<file path="src/rtl/regbank_pkg.sv">
// Shared defaults, FSM state encoding and byte-lane helper for the register bank writer.
package regbank_pkg;

    localparam int unsigned NREG_DEF = 32;
    localparam int unsigned AW_DEF   = 5;
    localparam int unsigned DW_DEF   = 32;

    typedef enum logic {
        ST_IDLE  = 1'b0,
        ST_SWEEP = 1'b1
    } state_e;

    function automatic int unsigned nbytes(input int unsigned dw);
        return dw / 8;
    endfunction

endpackage

</file>
<file path="src/rtl/reg_bank_writer_dec_onehot.sv">
// AW-to-NOUT one-hot decoder with enable; output is all-zero when disabled.
module dec_onehot #(
    parameter int unsigned AW   = 5,
    parameter int unsigned NOUT = 32
) (
    input  logic            en_i,
    input  logic [AW-1:0]   addr_i,
    output logic [NOUT-1:0] onehot_o
);

    always_comb begin
        onehot_o = '0;
        if (en_i) begin
            onehot_o[addr_i] = 1'b1;
        end
    end

endmodule

</file>
<file path="src/rtl/reg_bank_writer.sv">
// Register file write side: byte-enabled handshaked write port plus a one-register-per-cycle clear sweep.
module reg_bank_writer
    import regbank_pkg::*;
#(
    parameter int unsigned NREG     = NREG_DEF,
    parameter int unsigned AW       = AW_DEF,
    parameter int unsigned DW       = DW_DEF,
    parameter int unsigned ZERO_REG = 1
) (
    input  logic                clk,
    input  logic                rst,
    input  logic                wr_valid,
    output logic                wr_ready,
    input  logic [AW-1:0]       wr_addr,
    input  logic [DW-1:0]       wr_data,
    input  logic [DW/8-1:0]     wr_be,
    input  logic                clr_req,
    output logic                clr_busy,
    output logic                clr_done,
    output logic [NREG-1:0]     wr_onehot,
    output logic [NREG*DW-1:0]  q_flat
);

    localparam int unsigned NB = nbytes(DW);

    state_e          state_q;
    logic [AW-1:0]   cnt_q;
    logic            busy_q;
    logic            done_q;
    logic            wr_fire;
    logic            sweep_en;
    logic [NREG-1:0] wr_dec;
    logic [NREG-1:0] clr_strobe;

    assign wr_ready = (state_q == ST_IDLE) && !rst;
    assign wr_fire  = wr_valid && wr_ready;
    assign sweep_en = (state_q == ST_SWEEP);
    assign clr_busy = busy_q;
    assign clr_done = done_q;

    dec_onehot #(.AW(AW), .NOUT(NREG)) u_wr_dec (
        .en_i     (wr_fire),
        .addr_i   (wr_addr),
        .onehot_o (wr_dec)
    );

    // Sweep clear reuses the decoder: the counter selects which register to zero.
    dec_onehot #(.AW(AW), .NOUT(NREG)) u_clr_dec (
        .en_i     (sweep_en),
        .addr_i   (cnt_q),
        .onehot_o (clr_strobe)
    );

    always_comb begin
        wr_onehot = wr_dec;
        if (ZERO_REG != 0) begin
            wr_onehot[0] = 1'b0;
        end
    end

    always_ff @(posedge clk) begin
        if (rst) begin
            state_q <= ST_IDLE;
            cnt_q   <= '0;
            busy_q  <= 1'b0;
            done_q  <= 1'b0;
        end else begin
            done_q <= 1'b0;
            case (state_q)
                ST_IDLE: begin
                    if (clr_req) begin
                        state_q <= ST_SWEEP;
                        cnt_q   <= '0;
                        busy_q  <= 1'b1;
                    end
                end
                ST_SWEEP: begin
                    if (cnt_q == AW'(NREG - 1)) begin
                        state_q <= ST_IDLE;
                        cnt_q   <= '0;
                        busy_q  <= 1'b0;
                        done_q  <= 1'b1;
                    end else begin
                        cnt_q <= cnt_q + 1'b1;
                    end
                end
                default: begin
                    state_q <= ST_IDLE;
                    cnt_q   <= '0;
                    busy_q  <= 1'b0;
                end
            endcase
        end
    end

    for (genvar g = 0; g < NREG; g++) begin : gen_reg
        logic [DW-1:0] r_q;
        logic [DW-1:0] r_d;

        always_comb begin
            r_d = r_q;
            for (int unsigned k = 0; k < NB; k++) begin
                if (wr_be[k]) begin
                    r_d[8*k +: 8] = wr_data[8*k +: 8];
                end
            end
        end

        always_ff @(posedge clk) begin
            if (rst || clr_strobe[g]) begin
                r_q <= '0;
            end else if (wr_onehot[g]) begin
                r_q <= r_d;
            end
        end

        assign q_flat[g*DW +: DW] = (ZERO_REG != 0 && g == 0) ? '0 : r_q;
    end

endmodule

</file>
<file path="config.mk">
export PLATFORM = ihp-sg13g2
export DESIGN_NAME = reg_bank_writer
export DESIGN_NICKNAME = d
export VERILOG_FILES = /design/src/rtl/regbank_pkg.sv /design/src/rtl/reg_bank_writer_dec_onehot.sv /design/src/rtl/reg_bank_writer.sv
export SDC_FILE = /design/constraint.sdc
export NUM_CORES = 2
export LEC_CHECK = 0
export ABC_AREA = 1
export BUFFER_PORTS_ARGS = -buffer_cell sg13g2_buf_2
export CAP_MARGIN = 0
export CORE_MARGIN = 20
export CORE_UTILIZATION = 51
export CTS_BUF_LIST = sg13g2_buf_2
export CTS_CLUSTER_DIAMETER = 40
export DETAILED_ROUTE_END_ITERATION = 7
export PLACE_DENSITY = 0.79
export RECOVER_POWER = 100
export SLEW_MARGIN = 40
export SYNTH_ARGS = -nofsm -noshare
export SYNTH_HDL_FRONTEND = slang
export SYNTH_SLANG_ARGS = --single-unit
</file>
<file path="constraint.sdc">
create_clock -name clk -period 1.1 [get_ports clk]
set_input_delay 0.22 -clock clk [delete_from_list [all_inputs] [get_ports clk]]
set_output_delay 0.22 -clock clk [all_outputs]
set_load 0.01 [all_outputs]
</file>
# Word-level counts from Yosys, hierarchy flattened
# Index checks and enable logic that the tools add are counted.
# word_totals
register_bits	1000
input_bits	45
output_inout_bits	1059
# op_classes
n_addsub	1
n_lt_le_gt_ge	4
eq_ne	3
muxes	16
bitwise_logic	1
reduce_logical	162
# op_table
cell	n
AND reduction 2 bit	125
2-to-1 mux 32 bit	2
logical OR 1 bit	31
< comparator 5 x 6 -> 1 bit, second input constant	2
demux 1 bit (select 5 bit)	2
>= comparator 5 x 1 -> 1 bit, second input constant	2
2-to-1 mux 5 bit	2
case mux 5 bit (2 select lines)	1
2-to-1 mux 1 bit	7
adder 5 x 1 -> 5 bit, second input constant	1
equality test 5 bit, second input constant	1
logical AND 1 bit	4
case mux 1 bit (2 select lines)	2
!= test 2 x 1 -> 1 bit, second input constant	1
!= test 2 bit, second input constant	1
OR reduction 2 bit	1
logical NOT 1 bit	1
NOT 1 bit	1

# Logic depth before layout (Yosys ltp)
# logic_depth
word_depth	6
depth_mapped	12
ltp_nobuf	7

# Modules after synthesis
# Synthesis repeated with hierarchy kept, for this count alone.
# hier_totals
cells_unflattened	4017
hier_area_um2	84110.1
# modules_own_cells
module	instances	cells_each	area_each_um2	seq_area_each_um2
reg_bank_writer	1	3909	83217.5	48988.8
dec_onehot	2	54	446.3	0.0

# Worst setup path after synthesis
# No wires, ideal clock.
# synth_path
path_type	in2reg
from	in rst
to	reg gen_reg[27].r_q[16]
arrival_ns	1.089
t_required_ns	0.981
setup_slack_ns	-0.109
cell_stages	11
path_buffers	5
path_cell_list	buf_8 > nor2_2 > nand3_1 > buf_4 > buf_16 > nor3_2 > buf_8 > buf_16 > nand3_1 > nand2_1 > nor2_1
# synth_between
elab_chain_cells	5
# synth_rtl
item	line	rtl
start, declared	reg_bank_writer.sv:11	input logic rst,
logical NOT 1 bit	reg_bank_writer.sv:35	assign wr_ready = (state_q == ST_IDLE) && !rst;
logical AND 1 bit	reg_bank_writer.sv:35	
net wr_ready	reg_bank_writer.sv:13	output logic wr_ready,
logical AND 1 bit	reg_bank_writer.sv:36	assign wr_fire = wr_valid && wr_ready;
2-to-1 mux 32 bit	reg_bank_writer_dec_onehot.sv:13	if (en_i) begin
AND reduction 2 bit (no source line)	-	
end signal, assigned	reg_bank_writer.sv:113	r_q <= r_d;
end, declared	reg_bank_writer.sv:97	logic [DW-1:0] r_q;
# The timed path passes the listed nets, and every way through them passes these cells.
# A chain may end at the register's enable or synchronous reset.

# Final worst setup path
# layout_path
from	reg state_q
to	out wr_onehot[5]
# layout_between
elab_chain_cells	4
# layout_rtl
item	line	rtl
start, declared	reg_bank_writer.sv:26	state_e state_q;
start signal, assigned	reg_bank_writer.sv:63	state_q <= ST_IDLE;
start signal, assigned	reg_bank_writer.sv:72	state_q <= ST_SWEEP;
start signal, assigned	reg_bank_writer.sv:79	state_q <= ST_IDLE;
NOT 1 bit (no source line)	-	
logical AND 1 bit	reg_bank_writer.sv:35	
logical AND 1 bit	reg_bank_writer.sv:36	
2-to-1 mux 32 bit	reg_bank_writer_dec_onehot.sv:13	
end, declared	reg_bank_writer.sv:20	output logic [NREG-1:0] wr_onehot,
# No other way between the ends.

==> results.rst <==
.. list-table::
   :header-rows: 1

   * - Metric
     - Value
   * - Run status
     - finished with violations
   * - Violations in the final reports
     - fanout limit, setup timing
   * - Starting DRC count in detailed routing
     - 8612
   * - Final setup violating endpoints
     - 2020
   * - Final critical-path share of the clock period
     - 200%
   * - Setup slack of the critical path after layout
     - -1.10 ns
   * - Number of global-route vias before repair
     - 58200
   * - Sequential standard cell area
     - 50100 sq um
   * - Ports
     - 1104
   * - Number of buffers added on ports
     - 1070
   * - Count of non-filler cells in the finished layout
     - 9713
   * - Area used by multi-input combinational logic
     - 34500 sq um
   * - # rows
     - 112
   * - Yosys warning total
     - 1
   * - Number of buffers on the longest clock path
     - 4
   * - Worst hold start
     - wr_addr[1]
   * - Sink Count
     - 1000
   * - Routed length on Metal4
     - 83400 um
   * - Area of the die
     - 217000 sq um
   * - R2r startpoint
     - state_q
   * - Min Tclk post-route
     - 2.20 ns
   * - Most used cells in the layout excluding fill and tap cells
     - sg13g2_buf_2 (1120), sg13g2_nand2_1 (1047), sg13g2_nand3_1 (1042), sg13g2_tiehi (1000), sg13g2_buf_1 (950)
   * - Drt first pass iters
     - 5
   * - Arrival time at the worst endpoint
     - 1.98 ns
   * - Maximum cell stage delay along the critical path
     - 0.21 ns
   * - Pins over their fanout limit
     - 2
   * - Pin count of the biggest net entering global routing
     - 17
   * - Die H
     - 466 um
   * - Relative slew margins
     - 83.2%
   * - Insertion delay of the later-clocked pin in the worst-skew pair
     - 0.90 ns
   * - Total standard cell area after synthesis
     - 92700 sq um
   * - Inserted tap cell count
     - 0
   * - Critical path endpoint
     - wr_onehot[5]
   * - CP startpoint kind
     - flip-flop
   * - Final Hold Viols
     - 0
   * - CP Max Fanout
     - 5
   * - VDD IR max
     - 10600 uV
   * - Beginning of the critical path
     - state_q
   * - Detailed-route wire length per cell
     - 43.2 um
   * - Setup repair after global routing missed its margin
     - yes
   * - Type of the setup path with the least slack
     - reg2out
   * - Synth Register Bits
     - 1000
   * - DRC violation count after routing
     - 0
   * - Routed WL
     - 420000 um
   * - Cells on worst reg2reg path
     - 13
   * - Number of vias per cell after detailed routing
     - 6.84
   * - Most common library cell in the layout ignoring fill and taps
     - sg13g2_buf_2
   * - Post-Synthesis Mean Instance Area
     - 15.5 sq um
   * - Max cap viols
     - 0
   * - Share of the yosys chip area belonging to registers
     - 52.9%
   * - Count of pins over their slew limit
     - 0
   * - Wire length on Metal2
     - 173000 um
   * - First-pass GRT wire length
     - 531000 um
   * - Areal power density over the cells
     - 521 nW/um^2
   * - Terminus of the critical flop-to-flop path
     - gen_reg[8].r_q[16]
   * - ANT nets after route
     - 0
   * - GRT overflow
     - 0
   * - Starting utilization of the core area
     - 51.4%
   * - Initial antenna violation count
     - 0
   * - TritonCTS clock tree
     - done
   * - Most repeated library cell on the critical path
     - sg13g2_buf_8
   * - Netlist cell types
     - 23
   * - Required time at the worst-slack endpoint
     - 0.88 ns
   * - Gate count after technology mapping
     - 5968
   * - Class of the tightest hold or removal check
     - in2reg
   * - Endpoint kind of the worst setup timing path
     - output port
   * - Clock-pin slew of the registers on the worst-case setup and hold paths
     - 0.10 ns
   * - Reported leakage power
     - 4090 nW
   * - Detailed-routed wire length on Metal3
     - 157000 um
   * - Layout filler cell count
     - 6171
   * - Area growth from synthesis to layout
     - 52.3%
   * - Slowest CP cell
     - sg13g2_dfrbpq_2
   * - Number of nets in the final layout
     - 9581
   * - Worst setup slack for register-to-register paths
     - -0.63 ns
   * - Largest clock skew in the final design
     - 0.0975 ns
   * - Clock buffers created by TritonCTS
     - 253
   * - Last weighted congestion value of the routability-driven placer
     - 0.630
   * - CTS H-tree depth
     - 5
   * - Least-Margin Pin Slew
     - 0.421 ns
   * - Share of cells above drive strength 1
     - 32.6%
   * - Root buffer selected by CTS
     - sg13g2_buf_2
   * - Width of the die
     - 466 um
   * - Vias after detailed routing
     - 66400
   * - Detailed-placement wirelength estimate
     - 251000 um
   * - Total negative setup slack
     - -664.27 ns
   * - Number of cells after detailed placement
     - 8713
   * - Area of the core region
     - 180000 sq um
   * - Aggregate global-route resource usage
     - 22.0%
   * - Chain of cells forming the critical path
     - nor2_2 -> nand3_1 -> buf_2 -> buf_8 -> buf_8 -> nor3_2 -> buf_8 -> buf_16 -> buf_16
   * - Final hold slack
     - 0.00956 ns
   * - Maximum clock rate
     - 454 MHz
[synth_stat cells]
master | n | area [sq um]
sg13g2_a21oi_1 | 939 | 8520
sg13g2_a21oi_2 | 29 | 421
sg13g2_buf_1 | 377 | 2740
sg13g2_buf_16 | 5 | 227
sg13g2_buf_2 | 118 | 1070
sg13g2_buf_4 | 76 | 1100
sg13g2_buf_8 | 157 | 3700
sg13g2_dfrbpq_1 | 1000 | 49000
sg13g2_inv_1 | 105 | 572
sg13g2_inv_2 | 6 | 43.5
sg13g2_inv_4 | 2 | 21.8
sg13g2_nand2_1 | 1060 | 7690
sg13g2_nand2_2 | 1 | 10.9
sg13g2_nand2b_1 | 1 | 9.07
sg13g2_nand3_1 | 1042 | 9450
sg13g2_nor2_1 | 940 | 6820
sg13g2_nor2_2 | 1 | 10.9
sg13g2_nor2b_1 | 59 | 535
sg13g2_nor2b_2 | 3 | 38.1
sg13g2_nor3_1 | 8 | 72.6
sg13g2_nor3_2 | 37 | 604
sg13g2_tiehi | 1 | 7.26
sg13g2_tielo | 1 | 7.26
[power by group]
| part | switching, mW | internal [mW] | total [mW] |
|---|---|---|---|
| clock | 12.4 | 5.91 | 18.3 |
| combinational | 4.07 | 2.40 | 6.47 |
| sequential | 0.0839 | 48.7 | 48.7 |
[metrics by stage]
step	area (sq um)	power [mW]	utilization, %	setup WS [ns]
after floorplan	100000	52.2	-	-0.103
after global placement	121000	55.2	67.3	-0.367
after detailed placement	121000	55.3	67.4	-0.826
after CTS	138000	70.8	76.6	-1.08
after global routing	141000	74.4	78.3	-1.36
final	141000	73.5	78.3	-1.10
[flip-flops by register name, indices dropped and copies added, names as in the netlist]
signal / flops
gen.r_q: 992
cnt_q: 5
clr_busy: 1
clr_done: 1
state_q: 1
[area by class of cell]
type	instances	area share (%)
inverter	113	0.451
multi-input combinational	4120	24.4
clock inverter	157	1.02
sequential	1000	35.5
antenna	10	0.0386
tie	1033	5.31
clock buffer	265	1.70
timing repair buffer	3015	31.5
[per-layer routing]
layer | GRT usage (%) | part of all wire (%)
Metal5 | 0.506 | 1.6
Metal4 | 8.12 | 20
Metal3 | 31.0 | 37
Metal2 | 51.3 | 41
[how the worst min path moves through the flow]
stage,endpoint,slack (ns),depth (start not counted)
floorplan,cnt_q[0],0.28,2
global placement,gen_reg[27].r_q[12],0.27,2
detailed placement,gen_reg[17].r_q[9],0.28,2
CTS,gen_reg[19].r_q[29],-0.11,7
global route,gen_reg[6].r_q[21],-0.17,8
finish,gen_reg[17].r_q[4],0.01,7
[critical path: cells and delay by family, from the launching register on]
kind,cells,cell delay [ns]
flops,1,0.21
buf+inv,6,0.57
simple gates,3,0.40
[kinds of logic (layout without fill, tap and decap cells)]
kind of cell	count (synthesis)	after routing	share of synthesized area, %
compound gates	968	968	9.65
other cells	2	1043	0.0157
simple gates	3152	3152	27.2
buf+inv	846	3550	10.2
flops	1000	1000	52.9
[what timing repair did]
action | 4_1_cts | 5_1_grt
resized for setup | 1218 | 267
hold buffers | 46 | 4
endpoints found under the hold margin | 973 | 183
endpoints found under the setup margin | 2024 | 2024
setup buffers | 454 | 103
pin swaps | 45 | 62
Note: power is estimated with default switching activity, not from simulation.
